===== src/rtl/uart_calc_engine.sv =====
// ASCII "<A>-<B>-<op>\n" calculator placed between a UART receiver and transmitter.
// Parses the line, executes (with a restoring divider), converts by double-dabble and streams the result.
module uart_calc_engine #(
    parameter int unsigned DIGITS = 5,
    parameter int unsigned W      = 16
) (
    input  logic       clk,
    input  logic       reset,
    input  logic       in_valid,
    input  logic [7:0] in_data,
    output logic       in_ready,
    output logic       out_valid,
    output logic [7:0] out_data,
    input  logic       out_ready,
    output logic       busy,
    output logic       overrun
);
    localparam int unsigned AW = W + 4;
    localparam int unsigned RW = 2 * W;
    localparam int unsigned ND = (RW * 30103) / 100000 + 1;
    localparam int unsigned CW = $clog2(RW + 16);
    localparam logic [7:0]  LF = 8'h0A;

    typedef enum logic [2:0] {
        PARSE_A, PARSE_B, PARSE_OP, DISCARD, EXEC, DIVIDE, CONVERT, SEND
    } state_t;

    typedef enum logic [2:0] {
        TX_ERR, TX_EQ, TX_SIGN, TX_DIGIT, TX_NL
    } tx_t;

    state_t          state;
    tx_t             tx_step;
    logic [AW-1:0]   acc;
    logic [CW-1:0]   cnt;
    logic [W-1:0]    a;
    logic [W-1:0]    b;
    logic [23:0]     op_buf;
    logic            err;
    logic            neg;
    logic [RW-1:0]   r;
    logic [W-1:0]    rem;
    logic [4*ND-1:0] bcd;

    function automatic logic [7:0] ascii_digit(input logic [3:0] d);
        return {4'h3, d};
    endfunction

    logic          is_digit;
    logic [AW-1:0] acc_next;
    logic          acc_bad;
    always_comb begin
        is_digit = (in_data >= 8'h30) && (in_data <= 8'h39);
        acc_next = acc * AW'(10) + AW'(in_data[3:0]);
        acc_bad  = (acc_next > AW'({W{1'b1}})) || (cnt >= CW'(DIGITS));
    end

    logic op_add, op_sub, op_mul, op_div, exec_err;
    always_comb begin
        op_add   = (op_buf == "add");
        op_sub   = (op_buf == "sub");
        op_mul   = (op_buf == "mul");
        op_div   = (op_buf == "div");
        exec_err = err || !(op_add || op_sub || op_mul || op_div) || (op_div && (b == '0));
    end

    // Restoring division: quotient bits shift into r[W-1:0] as the dividend shifts out.
    logic [W:0] div_shift;
    logic [W:0] div_diff;
    always_comb begin
        div_shift = {rem, r[W-1]};
        div_diff  = div_shift - {1'b0, b};
    end

    logic [4*ND-1:0] bcd_adj;
    always_comb begin
        bcd_adj = '0;
        for (int unsigned i = 0; i < ND; i++) begin
            bcd_adj[4*i +: 4] = (bcd[4*i +: 4] >= 4'd5) ? bcd[4*i +: 4] + 4'd3 : bcd[4*i +: 4];
        end
    end

    // Highest non-zero BCD digit drives leading-zero suppression; a zero result still sends digit 0.
    logic [CW-1:0] first_dig;
    logic [CW-1:0] prev_idx;
    logic [3:0]    dig_first;
    logic [3:0]    dig_prev;
    logic          r_nonzero;
    always_comb begin
        first_dig = '0;
        for (int unsigned i = 0; i < ND; i++) begin
            if (bcd[4*i +: 4] != 4'd0) first_dig = CW'(i);
        end
        prev_idx  = cnt - CW'(1);
        dig_first = bcd[{first_dig, 2'b00} +: 4];
        dig_prev  = bcd[{prev_idx, 2'b00} +: 4];
        r_nonzero = |bcd;
    end

    always_ff @(posedge clk) begin
        if (reset) begin
            state     <= PARSE_A;
            tx_step   <= TX_EQ;
            acc       <= '0;
            cnt       <= '0;
            a         <= '0;
            b         <= '0;
            op_buf    <= '0;
            err       <= 1'b0;
            neg       <= 1'b0;
            r         <= '0;
            rem       <= '0;
            bcd       <= '0;
            in_ready  <= 1'b1;
            busy      <= 1'b0;
            out_valid <= 1'b0;
            out_data  <= '0;
            overrun   <= 1'b0;
        end else begin
            if (in_valid && !in_ready) overrun <= 1'b1;
            case (state)
                PARSE_A, PARSE_B: begin
                    if (in_valid) begin
                        if (is_digit) begin
                            if (acc_bad) begin
                                err   <= 1'b1;
                                state <= DISCARD;
                            end else begin
                                acc <= acc_next;
                                cnt <= cnt + CW'(1);
                            end
                        end else if (in_data == "-") begin
                            if (cnt == '0) begin
                                err   <= 1'b1;
                                state <= DISCARD;
                            end else begin
                                if (state == PARSE_A) begin
                                    a     <= acc[W-1:0];
                                    state <= PARSE_B;
                                end else begin
                                    b     <= acc[W-1:0];
                                    state <= PARSE_OP;
                                end
                                acc <= '0;
                                cnt <= '0;
                            end
                        end else if (in_data == LF) begin
                            err      <= 1'b1;
                            state    <= EXEC;
                            in_ready <= 1'b0;
                            busy     <= 1'b1;
                        end else begin
                            err   <= 1'b1;
                            state <= DISCARD;
                        end
                    end
                end
                PARSE_OP: begin
                    if (in_valid) begin
                        if (in_data == LF) begin
                            if (cnt != CW'(3)) err <= 1'b1;
                            state    <= EXEC;
                            in_ready <= 1'b0;
                            busy     <= 1'b1;
                        end else if (cnt == CW'(3)) begin
                            err   <= 1'b1;
                            state <= DISCARD;
                        end else begin
                            op_buf <= {op_buf[15:0], in_data};
                            cnt    <= cnt + CW'(1);
                        end
                    end
                end
                DISCARD: begin
                    if (in_valid && (in_data == LF)) begin
                        state    <= EXEC;
                        in_ready <= 1'b0;
                        busy     <= 1'b1;
                    end
                end
                EXEC: begin
                    cnt <= '0;
                    bcd <= '0;
                    if (exec_err) begin
                        state     <= SEND;
                        tx_step   <= TX_ERR;
                        out_valid <= 1'b1;
                        out_data  <= "E";
                    end else if (op_div) begin
                        r     <= RW'(a);
                        rem   <= '0;
                        state <= DIVIDE;
                    end else begin
                        if (op_add) r <= RW'(a) + RW'(b);
                        else if (op_mul) r <= RW'(a) * RW'(b);
                        else begin
                            r   <= (a >= b) ? RW'(a - b) : RW'(b - a);
                            neg <= (a < b);
                        end
                        state <= CONVERT;
                    end
                end
                DIVIDE: begin
                    if (!div_diff[W]) rem <= div_diff[W-1:0];
                    else rem <= div_shift[W-1:0];
                    r[W-1:0] <= {r[W-2:0], ~div_diff[W]};
                    if (cnt == CW'(W - 1)) begin
                        cnt   <= '0;
                        state <= CONVERT;
                    end else begin
                        cnt <= cnt + CW'(1);
                    end
                end
                CONVERT: begin
                    {bcd, r} <= {bcd_adj, r} << 1;
                    if (cnt == CW'(RW - 1)) begin
                        cnt       <= '0;
                        state     <= SEND;
                        tx_step   <= TX_EQ;
                        out_valid <= 1'b1;
                        out_data  <= "=";
                    end else begin
                        cnt <= cnt + CW'(1);
                    end
                end
                SEND: begin
                    if (out_ready) begin
                        case (tx_step)
                            TX_ERR: begin
                                if (cnt == CW'(2)) begin
                                    out_data <= LF;
                                    tx_step  <= TX_NL;
                                end else begin
                                    out_data <= "R";
                                    cnt      <= cnt + CW'(1);
                                end
                            end
                            TX_EQ, TX_SIGN: begin
                                if ((tx_step == TX_EQ) && neg && r_nonzero) begin
                                    out_data <= "-";
                                    tx_step  <= TX_SIGN;
                                end else begin
                                    out_data <= ascii_digit(dig_first);
                                    cnt      <= first_dig;
                                    tx_step  <= TX_DIGIT;
                                end
                            end
                            TX_DIGIT: begin
                                if (cnt == '0) begin
                                    out_data <= LF;
                                    tx_step  <= TX_NL;
                                end else begin
                                    out_data <= ascii_digit(dig_prev);
                                    cnt      <= prev_idx;
                                end
                            end
                            default: begin
                                out_valid <= 1'b0;
                                state     <= PARSE_A;
                                tx_step   <= TX_EQ;
                                in_ready  <= 1'b1;
                                busy      <= 1'b0;
                                acc       <= '0;
                                cnt       <= '0;
                                a         <= '0;
                                b         <= '0;
                                op_buf    <= '0;
                                err       <= 1'b0;
                                neg       <= 1'b0;
                                r         <= '0;
                                bcd       <= '0;
                            end
                        endcase
                    end
                end
                default: state <= PARSE_A;
            endcase
        end
    end
endmodule


===== config.mk =====
export PLATFORM = ihp-sg13g2
export DESIGN_NAME = uart_calc_engine
export DESIGN_NICKNAME = d
export VERILOG_FILES = /design/src/rtl/uart_calc_engine.sv
export SDC_FILE = /design/constraint.sdc
export NUM_CORES = 1
export LEC_CHECK = 0
export BUFFER_PORTS_ARGS = -buffer_cell sg13g2_buf_2
export CAP_MARGIN = 10
export CORE_AREA = 18 18 335 338
export DETAILED_ROUTE_END_ITERATION = 12
export DIE_AREA = 0 0 353 356
export PLACE_DENSITY = 0.65
export SYNTH_ARGS = -nofsm -noshare
export SYNTH_HDL_FRONTEND = slang
export SYNTH_SLANG_ARGS = --single-unit

===== constraint.sdc =====
create_clock -name clk -period 6 [get_ports clk]
set_input_delay 1.2 -clock clk [delete_from_list [all_inputs] [get_ports clk]]
set_output_delay 1.2 -clock clk [all_outputs]
set_load 0.01 [all_outputs]

===== ihp-sg13g2_excerpts/config.mk =====
# Some lines of ihp-sg13g2/config.mk
# A value set with ?= is a default, which the design's own settings replace.
export DONT_USE_CELLS += \
sg13g2_lgcp_1 \
sg13g2_sighold \
sg13g2_slgcp_1 \
sg13g2_dfrbp_2
export IO_PLACER_V ?= Metal2
export IO_PLACER_H ?= Metal3
export MIN_ROUTING_LAYER    ?= Metal2
export MAX_ROUTING_LAYER    ?= Metal5

===== ihp-sg13g2_excerpts/tech.lef =====
# Some lines of ihp-sg13g2/lef/sg13g2_tech.lef
LAYER Metal1
  TYPE ROUTING ;
  DIRECTION HORIZONTAL ;
  PITCH 0.42 ;
  WIDTH 0.16 ;
END Metal1
LAYER Metal2
  TYPE ROUTING ;
  DIRECTION VERTICAL ;
  PITCH 0.48 ;
  WIDTH 0.20 ;
END Metal2
LAYER Metal3
  TYPE ROUTING ;
  DIRECTION HORIZONTAL ;
  PITCH 0.42 ;
  WIDTH 0.20 ;
END Metal3
LAYER Metal4
  TYPE ROUTING ;
  DIRECTION VERTICAL ;
  PITCH 0.48 ;
  WIDTH 0.20 ;
END Metal4
LAYER Metal5
  TYPE ROUTING ;
  DIRECTION HORIZONTAL ;
  PITCH 0.42 ;
  WIDTH 0.20 ;
END Metal5
# Some lines of ihp-sg13g2/lef/sg13g2_stdcell.lef
SITE CoreSite
  CLASS CORE ;
  SIZE 0.48 BY 3.78 ;
END CoreSite

===== ihp-sg13g2_excerpts/setRC.tcl =====
# Some lines of ihp-sg13g2/setRC.tcl
# Resistance in kohm and capacitance in pF, per um of wire. Final timing uses extracted values instead.
set_layer_rc -layer Metal2 -resistance 2.53519E-03 -capacitance 1.69121E-04
set_layer_rc -layer Metal3 -resistance 1.54329E-03 -capacitance 1.82832E-04
set_layer_rc -layer Metal4 -resistance 6.31424E-04 -capacitance 1.66454E-04
set_layer_rc -layer Metal5 -resistance 6.84051E-04 -capacitance 8.57431E-05
set_wire_rc -signal -resistance 2.07259E-03 -capacitance 1.73072E-04
set_wire_rc -clock -resistance 2.48603E-03 -capacitance 1.44812E-04

===== ihp-sg13g2_excerpts/cells.lib =====
/* An excerpt, not the whole library; the values are those that the flow read. Cells: for some kinds
   of gate, the type with the most instances after synthesis. It also covers part of the worst setup
   path after synthesis. Some of that path's arcs have their delay table, in full. The other tables
   are samples, cut to their first index points. Everything else is left out. */
/* ihp-sg13g2/lib/sg13g2_stdcell_typ_1p20V_25C.lib */
library (sg13g2_stdcell_typ_1p20V_25C) {
  delay_model : table_lookup;
  capacitive_load_unit (1,pf);
  leakage_power_unit : "1pW";
  time_unit : "1ns";
  voltage_unit : "1V";
  nom_temperature : 25;
  nom_voltage : 1.2;
  operating_conditions (sg13g2_stdcell_typ_1p20V_25C) {
    process : 1;
    temperature : 25;
    voltage : 1.2;
  }
  power_lut_template (POWER_7x7ds1) {
    variable_1 : input_transition_time;
    variable_2 : total_output_net_capacitance;
  }
  lu_table_template (TIMING_DELAY_7x7ds1) {
    variable_1 : input_net_transition;
    variable_2 : total_output_net_capacitance;
  }
  cell (sg13g2_buf_1) {
    area : 7.2576;
    pin (X) {
      direction : "output";
      function : "A";
      timing () {
        related_pin : "A";
        timing_sense : positive_unate;
        timing_type : combinational;
        cell_rise (TIMING_DELAY_7x7ds1) {
          index_1 ("0.0186, 0.0966, 0.174, 0.3294, 0.6408, 1.263, 2.5074");
          index_2 ("0.001, 0.0234, 0.039, 0.0648, 0.108, 0.18, 0.3");
          values ( \
            "0.0497009, 0.115315, 0.158891, 0.230819, 0.350969, 0.551218, 0.884669", \
            "0.0829743, 0.149228, 0.192875, 0.26469, 0.385024, 0.585176, 0.91895", \
            "0.103788, 0.170779, 0.214343, 0.286279, 0.406452, 0.606907, 0.940268", \
            "0.132908, 0.202704, 0.246186, 0.317797, 0.437829, 0.63809, 0.971759", \
            "0.172056, 0.249008, 0.292117, 0.363637, 0.483223, 0.683356, 1.01661", \
            "0.224761, 0.315172, 0.358203, 0.429152, 0.5489, 0.747993, 1.08054", \
            "0.295565, 0.406667, 0.45348, 0.525325, 0.64542, 0.845755, 1.1786" \
          );
        }
      }
    }
    pin (A) {
      direction : "input";
      capacitance : 0.00226339;
      rise_capacitance : 0.00229273;
      fall_capacitance : 0.00223405;
    }
  }
  cell (sg13g2_nand2_1) {
    area : 7.2576;
    cell_leakage_power : 81.2456;
    pin (Y) {
      direction : "output";
      function : "!(A*B)";
    }
    pin (A) {
      direction : "input";
      capacitance : 0.00288593;
      rise_capacitance : 0.00292764;
      fall_capacitance : 0.00284422;
    }
    pin (B) {
      direction : "input";
      capacitance : 0.00297812;
      rise_capacitance : 0.00309603;
      fall_capacitance : 0.0028602;
    }
  }
  cell (sg13g2_nand4_1) {
    area : 10.8864;
    pin (Y) {
      direction : "output";
      function : "!(A*B*C*D)";
      timing () {
        related_pin : "D";
        timing_sense : negative_unate;
        timing_type : combinational;
        cell_fall (TIMING_DELAY_7x7ds1) {
          index_1 ("0.0186, 0.0966, 0.174, 0.3294, 0.6408, 1.263, 2.5074");
          index_2 ("0.001, 0.0234, 0.039, 0.0648, 0.108, 0.18, 0.3");
          values ( \
            "0.0829563, 0.26089, 0.383439, 0.585524, 0.924268, 1.4886, 2.429", \
            "0.108794, 0.289985, 0.412895, 0.615797, 0.954387, 1.51909, 2.45905", \
            "0.1265, 0.313436, 0.436884, 0.639755, 0.978807, 1.54337, 2.48389", \
            "0.15249, 0.354015, 0.480567, 0.684932, 1.02435, 1.58912, 2.53059", \
            "0.187634, 0.422377, 0.557601, 0.77073, 1.11463, 1.68012, 2.62139", \
            "0.228723, 0.531543, 0.685669, 0.918641, 1.28188, 1.86062, 2.80524", \
            "0.284925, 0.693449, 0.885356, 1.15815, 1.56272, 2.18255, 3.1595" \
          );
        }
      }
    }
    pin (A) {
      direction : "input";
      capacitance : 0.00287103;
      rise_capacitance : 0.00290247;
      fall_capacitance : 0.00283958;
    }
    pin (B) {
      direction : "input";
      capacitance : 0.00301034;
      rise_capacitance : 0.00310698;
      fall_capacitance : 0.00291369;
    }
    pin (C) {
      direction : "input";
      capacitance : 0.00302907;
      rise_capacitance : 0.00313842;
      fall_capacitance : 0.00291972;
    }
    pin (D) {
      direction : "input";
      capacitance : 0.00299934;
      rise_capacitance : 0.00312127;
      fall_capacitance : 0.00287742;
    }
  }
  cell (sg13g2_nor2b_1) {
    area : 9.072;
    pin (Y) {
      direction : "output";
      function : "!(A+!B_N)";
      timing () {
        related_pin : "A";
        timing_sense : negative_unate;
        timing_type : combinational;
        cell_rise (TIMING_DELAY_7x7ds1) {
          index_1 ("0.0186, 0.0966, 0.174, 0.3294, 0.6408, 1.263, 2.5074");
          index_2 ("0.001, 0.0234, 0.039, 0.0648, 0.108, 0.18, 0.3");
          values ( \
            "0.035322, 0.168088, 0.258256, 0.406608, 0.655046, 1.06863, 1.75833", \
            "0.0582541, 0.20336, 0.293643, 0.442558, 0.691437, 1.1055, 1.79641", \
            "0.0706163, 0.236802, 0.328509, 0.477004, 0.725775, 1.13966, 1.83025", \
            "0.0874777, 0.29499, 0.396034, 0.549591, 0.798989, 1.21307, 1.90281", \
            "0.110197, 0.382883, 0.507566, 0.682776, 0.945476, 1.363, 2.05223", \
            "0.139934, 0.503086, 0.664438, 0.88547, 1.19399, 1.64713, 2.34657", \
            "0.178388, 0.659803, 0.878622, 1.17002, 1.56731, 2.11396, 2.89765" \
          );
        }
      }
    }
    pin (A) {
      direction : "input";
      capacitance : 0.00292348;
      rise_capacitance : 0.00299738;
      fall_capacitance : 0.00284958;
    }
    pin (B_N) {
      direction : "input";
      capacitance : 0.00226593;
      rise_capacitance : 0.00229613;
      fall_capacitance : 0.00223574;
    }
  }
  cell (sg13g2_o21ai_1) {
    area : 9.072;
    cell_leakage_power : 126.64;
    pin (Y) {
      direction : "output";
      function : "!((A1+A2)*B1)";
    }
    pin (A1) {
      direction : "input";
      capacitance : 0.00337155;
      rise_capacitance : 0.00346418;
      fall_capacitance : 0.00327892;
    }
    pin (A2) {
      direction : "input";
      capacitance : 0.0033406;
      rise_capacitance : 0.00352754;
      fall_capacitance : 0.00315366;
    }
    pin (B1) {
      direction : "input";
      capacitance : 0.00320963;
      rise_capacitance : 0.00329962;
      fall_capacitance : 0.00311964;
    }
  }
  cell (sg13g2_xnor2_1) {
    area : 14.5152;
    cell_leakage_power : 194.767;
    pin (Y) {
      direction : "output";
      function : "!(A^B)";
      internal_power () {
        related_pin : "B";
        rise_power (POWER_7x7ds1) {
          index_1 ("0.0186, 0.0966, 0.174");
          index_2 ("0.001, 0.0234, 0.039");
          values ( \
            "0.00795466, 0.0079216, 0.00774113", \
            "0.00761747, 0.00777512, 0.00773681", \
            "0.00762305, 0.00778906, 0.00773407" \
          );
        }
      }
    }
    pin (A) {
      direction : "input";
      capacitance : 0.00562179;
      rise_capacitance : 0.00565498;
      fall_capacitance : 0.0055886;
    }
    pin (B) {
      direction : "input";
      capacitance : 0.00508831;
      rise_capacitance : 0.00510961;
      fall_capacitance : 0.00506701;
    }
  }
}

## Word level (Yosys, flattened, before mapping)

Index checks and enable logic that the tools add are counted.

| word-level totals | value |
|---|---|
| flip-flop bits (word level) | 190 |
| input bits | 12 |
| output and inout bits | 12 |
| word-level logic and storage cells | 316 |

| cells by class | value |
|---|---|
| add/subtract/negate cells | 17 |
| $mul | 2 |
| $lt $le $gt $ge | 16 |
| eq/ne operators | 55 |
| shift-type cells | 2 |
| mux-type cells | 149 |
| bitwise gates (word level) | 1 |
| reduce and logical (&&, ||, !) cells | 56 |

Operators with widths:

| kind | count |
|---|---|
| $mux 16 | 15 |
| $mux 32 | 7 |
| $mux 20 | 7 |
| $mux 6 | 22 |
| $mux 24 | 5 |
| $pmux 40 s3 | 1 |
| $eq 24x23->1 const B | 4 |
| $pmux 16 s2 | 3 |
| $mux 40 | 2 |
| $shiftx 40x9->4 | 2 |
| $pmux 16 s4 | 1 |
| $mux 3 | 19 |
| $pmux 16 s3 | 1 |
| $pmux 24 s2 | 1 |
| $pmux 8 s3 | 2 |
| $reduce_bool 4->1 | 11 |
| $ne 2x2->1 const B | 21 |
| $ge 4x3->1 const B | 10 |
| $pmux 20 s2 | 1 |
| $reduce_or 40->1 | 1 |
| $add 4x2->4 const B | 9 |
| $mux 4 | 9 |
| $pmux 6 s6 | 1 |
| $sub 16x16->17 | 2 |
| 56 further kinds | 141 |

## Logic depth before layout (Yosys ltp)

| depth | value |
|---|---|
| depth in word-level cells | 15 |
| gate-level depth with buffers | 37 |

## Worst setup path after synthesis

No wires, ideal clock.

| path | value |
|---|---|
| path type | input -> register |
| start point | input port in_data[2] |
| end point | register acc[16] |
| arrival | 3.696 ns |
| required time | 5.883 ns |
| setup slack | 2.187 ns |
| stages on the path | 26 |
| path buffers | 8 |
| cell sequence | buf_1 > and2_1 > buf_1 > a22oi_1 > and2_1 > buf_1 > nor2_1 > and3_1 > buf_1 > nand4_1 > nor2b_1 > buf_1 > and2_1 > and2_1 > nand2b_1 > nor2_1 > and4_1 > mux2_1 > nand4_1 > buf_1 > nand2_1 > nand3_1 > buf_2 > and2_1 > buf_1 > and2_1 |

| between the ends | value |
|---|---|
| word-level cells in the longest chain between the ends | 5 |

Ends and longest elaborated chain:

| what | RTL line | RTL |
|---|---|---|
| start: declaration | 10 | `input logic [7:0] in_data,` |
| $add 20x4->20, or another cell as far along | 54 | `acc_next = acc * AW'(10) + AW'(in_data[3:0]);` |
| $gt 20x16->1, or another cell as far along | 55 | `acc_bad = (acc_next > AW'({W{1'b1}})) \|\| (cnt >= CW'(DIGITS));` |
| $logic_or 1x1->1 or $mux 20 (tied branches) | 55, 124 |  |
| $ne 3x3->1 (no line) or $mux 20 (tied branches) | -- |  |
| $reduce_and 7->1 (no line) or $pmux 20 s2 (tied branches) | -- |  |
| end signal: assignment | 129 | `acc <= acc_next;` |
| end: declaration | 34 | `logic [AW-1:0] acc;` |

Parallel ways exist; a longest one is shown, timed or not. The select of a mux whose other input is x is not followed.
A chain may end at the register's enable or synchronous reset.

## Final worst setup path

| path | value |
|---|---|
| start point | register b[4] |
| end point | register r[31] |

| between the ends | value |
|---|---|
| word-level cells in the longest chain between the ends | 7 |

Ends and longest elaborated chain:

| what | RTL line | RTL |
|---|---|---|
| start: declaration | 37 | `logic [W-1:0] b;` |
| start signal: assignment | 141 | `b <= acc[W-1:0];` |
| branches (longest 7 deep; another with $mul 16x16->32) | -- |  |
| end signal: assignment | 190 | `r <= RW'(a);` |
| end signal: assignment | 194 | `if (op_add) r <= RW'(a) + RW'(b);` |
| end signal: assignment | 195 | `else if (op_mul) r <= RW'(a) * RW'(b);` |
| end: declaration | 41 | `logic [RW-1:0] r;` |

Parallel ways; which one is timed is not known. The select of a mux whose other input is x is not followed.

## The excerpt's cells in the synthesized netlist

Cells by type:

| cell type | count | total area (um^2) |
|---|---|---|
| nand2_1 | 624 | 4528.7 |
| o21ai_1 | 455 | 4127.8 |
| xnor2_1 | 437 | 6343.1 |
| buf_1 | 372 | 2699.8 |
| nor2b_1 | 58 | 526.2 |
| nand4_1 | 56 | 609.6 |
| other types (33) | 2346 | 31037.9 |
| total | 4348 | 49873.2 |

## Slew, load and delay along the worst setup path after synthesis

No wires, ideal clock.

| launch | value |
|---|---|
| path type | input -> register |
| input arrival | 1.2000 ns |

Arcs:

| cell type | arc | transitions | input slew (ns) | load capacitance (pF) | cell delay (ns) |
|---|---|---|---|---|---|
| buf_1 | A to X | rise to rise | 0.0000 | 0.0321 | 0.1315 |
| and2_1 | B to X | rise to rise | 0.1386 | 0.0023 | 0.1173 |
| buf_1 | A to X | rise to rise | 0.0266 | 0.0102 | 0.0801 |
| a22oi_1 | A2 to Y | rise to fall | 0.0515 | 0.0025 | 0.0676 |
| and2_1 | B to X | fall to fall | 0.0558 | 0.0022 | 0.0817 |
| buf_1 | A to X | fall to fall | 0.0199 | 0.0110 | 0.0780 |
| nor2_1 | A to Y | fall to rise | 0.0437 | 0.0100 | 0.1034 |
| and3_1 | C to X | rise to rise | 0.1055 | 0.0023 | 0.1388 |
| buf_1 | A to X | rise to rise | 0.0312 | 0.0114 | 0.0857 |
| nand4_1 | D to Y | rise to fall | 0.0565 | 0.0058 | 0.1336 |
| nor2b_1 | A to Y | fall to rise | 0.1116 | 0.0023 | 0.0693 |
| buf_1 | A to X | rise to rise | 0.0562 | 0.0170 | 0.1127 |
| [... 2 more ...] | -- | -- | -- | -- | -- |
| nand2b_1 | B to Y | rise to fall | 0.0492 | 0.0057 | 0.0679 |
| nor2_1 | B to Y | fall to rise | 0.0502 | 0.0077 | 0.0860 |
| and4_1 | D to X | rise to rise | 0.0864 | 0.0029 | 0.1711 |
| mux2_1 | A1 to X | rise to rise | 0.0391 | 0.0031 | 0.0896 |
| nand4_1 | B to Y | rise to fall | 0.0330 | 0.0022 | 0.0859 |
| buf_1 | A to X | fall to fall | 0.0779 | 0.0120 | 0.1054 |
| nand2_1 | A to Y | fall to rise | 0.0479 | 0.0150 | 0.0759 |
| nand3_1 | B to Y | rise to fall | 0.0764 | 0.0026 | 0.0825 |
| buf_2 | A to X | fall to fall | 0.0619 | 0.0169 | 0.1028 |
| and2_1 | B to X | fall to fall | 0.0399 | 0.0022 | 0.0744 |
| buf_1 | A to X | fall to fall | 0.0199 | 0.0074 | 0.0691 |
| and2_1 | B to X | fall to fall | 0.0332 | 0.0014 | 0.0692 |

| at the end point | value |
|---|---|
| arrival | 3.6960 ns |
| required time | 5.8829 ns |
| setup slack | 2.1869 ns |

==> run summary <==
- max-fanout violation count: 1
- I/O pins: 24
- reported leakage power: 3.239 uW
- maximum number of pins on one net before global-route repair: 17
- highest clock rate: 196.2 MHz
- width of the chip: 353 um
- CP most frequent cell: xnor2_1
- average cell area after synthesis: 11.47 sq um
- startpoint of the lowest-slack hold path: overrun$_SDFFE_PP0P_
- maximum clock insertion buffer count: 3
- slowest stage delay, CP: 0.31 ns
- Seq/Total Area, Yosys: 18.47%
- slowest stage cell on the critical path: a21oi_1
- min Tclk post-route: 5.097 ns
- actual transition at the worst max-transition pin: 0.9755 ns
- Synth Instances: 4348
- clk sink count: 188
- depth of the critical timing path with buffers and inverters included: 28
- CP max FO: 8
- ant diodes: 0
- global routing usage summed across all routing layers: 10.61%
- cell family with most CP delay: compound AO/OA/AOI/OAI gates
- Tap Count: 0
- DR vias/cell: 6.350
- maximum ir drop on the vdd rail: 1.686 mV
- areal power density over the cells: 68.58 nW/um^2
- capture endpoint of the worst hold path: overrun$_SDFFE_PP0P_
- leftover overflow at the end of global routing: 0
- total detailed-routing wirelength: 104.1 mm
- Max H-tree Level: 5
- remaining routing DRC violations: 0
- CTS tree: done
- number of nets still failing antenna checks after routing: 0
- vertical extent of the die: 356 um
- layout-stage area growth over the synthesis result: 2.685%
- total number of placement rows: 84
- Synth cell types: 39
- clock root cell: buf_16
- Layout Utilization: 50.99%
- Clk network pwr share: 47.2%
- first-iteration detailed-routing DRC count: 1684
- primary flip-flop cell chosen by synthesis mapping: dfrbpq_1
- classification of the worst-slack hold path: flip-flop to flip-flop
- fraction of layout instances using a drive strength above 1: 2.177%
- share of total power in combinational logic: 3.7%
- number of search-and-repair iterations in the first detailed-routing pass: 5
- average detailed-routed wire length per instance: 23.60 um
- antenna violations before repair: 0
- most common library cell in the layout ignoring fill and taps: nand2_1
- initial core utilization: 49.66%
- failing checks: fanout limit
- total power after layout: 3513 uW
- register-to-register setup slack: 0.90 ns
- worst skew pair latency: 0.30 ns
- FF+latch count, synth: 188
- Yosys warnings: 1
- leading cell types in the layout, fill and taps excluded: nand2_1, o21ai_1, xnor2_1
- Internal Pwr Total: 2937 uW
- proportion of netlist area held by the largest area contributor: 18.47%
- smallest hold slack: 0.2797 ns
- number of cells on the worst reg-to-reg path: 28
- via count of the first global-routing pass: 27.09k
- RSZ-0062 raised after global routing: false
- worst flop-to-flop path endpoint: r[31]$_SDFFE_PP0P_
- number of buffers inserted by post-CTS setup repair: 0
- number of I/O port buffers: 22
- Worst Path Class, Setup: flip-flop to flip-flop
- HPWL after DPL: 84.44 mm
- buffers plus inverters on the worst setup path: 3
- status: complete, but fails checks
- total via count in the routed design: 28.01k
- R2R Path Start: b[4]$_SDFFE_PP0P_
- cell types occupying the most area after synthesis: dfrbpq_1, xnor2_1, nand2_1, o21ai_1, a21oi_1
- cell area after synthesis: 49880 sq um
- Critical Path End Type: flip-flop
- data arrival at the endpoint of the critical path: 5.25 ns
- die outline area: 125700 sq um
- TritonCTS Buffers: 49
- Clk pin slew, worst setup/hold paths: 0.02 ns
- Final Cycle Share: 84.94%
- last weighted congestion value of the routability-driven placer: 0.5014
- post-synthesis cell type with the largest combined area: dfrbpq_1
- number of max-cap violations: 0
- final count of negative-setup-slack endpoints: 0
- switching fraction of total power: 16.31%
- endpoints failing hold: 0
- post-CTS sizing: 0
- Final nets: 4420
- CP Launch Type: flip-flop
- Worst Hold Path Cells: 2
- core area: 100400 sq um
- fraction of power consumed by sequential logic: 49.0%
- required time of the critical path: 6.15 ns
- Post-Route Setup TNS: 0 ns
- final clock skew: 0.007893 ns
- number of pins with negative max-slew slack in the final report: 0
- net switching power figure: 572.9 uW
- global-route wire length before repair: 166.8 mm
- Rel. slew slack: 61.09%
- number of hold buffers added after CTS: 0
==> flip-flops by register name, indices dropped and copies added (netlist names), 7 cells and up <==
name / flops
a: 16
op_buf: 24
b: 16
rem: 16
r: 32
bcd: 40
out_data: 7
acc: 19
==> power by group through the flow <==
stage | combinational, uW | clock [uW] | sequential (uW)
after floorplan | 101 | 0 | 1730
after global placement | 128 | 0 | 1730
after detailed placement | 128 | 0 | 1730
after CTS | 128 | 1680 | 1720
after global routing | 147 | 1730 | 1720
final | 132 | 1660 | 1720
==> Yosys cell counts (8+ instances only) <==
cell type	instances
nor3_1	88
buf_2	63
mux2_1	56
nand2_2	9
nor2_1	387
nor2b_1	58
buf_4	21
a21o_1	82
nand2b_1	101
and3_1	22
a21oi_1	346
buf_1	372
and2_1	114
xnor2_1	437
and4_1	8
nand3b_1	19
buf_8	41
a221oi_1	74
or2_1	82
dfrbpq_1	188
inv_1	138
a22oi_1	124
or3_1	12
o21ai_1	455
nand3_1	183
nand4_1	56
xor2_1	127
nand2_1	624
nor4_1	32
==> metrics by stage <==
stage          area (sq um)  std cells  worst slack [ns]
6_report              51220       4410            0.9034
2_1_floorplan         51240       4535             2.187
5_1_grt               51220       4410            0.3733
3_5_place_dp          48970       4357            0.8974
4_1_cts               51220       4410            0.8943
3_3_place_gp          48970       4357             1.031
==> layer usage <==
layer   wire length [um]  track usage [%]
Metal2             52190            25.90
Metal5                70                0
Metal3             46460            17.10
Metal4              5362           0.3816
==> worst max path at each step <==
stage,startpoint,to,slack [ns]
2_1_floorplan,in_data[2],acc[16]$_SDFFE_PP0P_,2.19
3_3_place_gp,b[4]$_SDFFE_PP0P_,r[31]$_SDFFE_PP0P_,1.03
3_5_place_dp,b[4]$_SDFFE_PP0P_,r[31]$_SDFFE_PP0P_,0.90
4_1_cts,b[4]$_SDFFE_PP0P_,r[31]$_SDFFE_PP0P_,0.89
5_1_grt,a[0]$_SDFFE_PP0P_,r[29]$_SDFFE_PP0P_,0.37
6_report,b[4]$_SDFFE_PP0P_,r[31]$_SDFFE_PP0P_,0.90
==> cell families (layout without fill, tap and decap cells) <==
group	count (synthesis)	after routing	share of synthesized area (%)
other cells	2	189	0.02910
xor+xnor	564	564	16.41
flops	188	188	18.47
simple gates	1809	1809	30.22
buf+inv	639	514	10.83
compound gates	1085	1085	21.63
mux	61	61	2.419
==> cell type report <==
cell class / count / area, sq um
Tie cell: 189 / 1372
Multi-Input combinational cell: 3519 / 35250
Clock inverter: 4 / 21.77
Inverter: 140 / 765.7
Fill cell: 6265 / 49220
Clock buffer: 49 / 2223
Sequential cell: 188 / 9210
Timing Repair Buffer: 321 / 2371
==> worst reg2reg max path: cells and delay by family, from the launching register on <==
family | cells | stage delay, ns
AND/OR/NAND/NOR | 10 | 1.33
flip-flops | 1 | 0.22
buffers and inverters | 3 | 0.56
XOR/XNOR | 6 | 1.12
AO/OA/AOI/OAI | 9 | 1.71
Note: power is estimated with default switching activity, not from simulation.
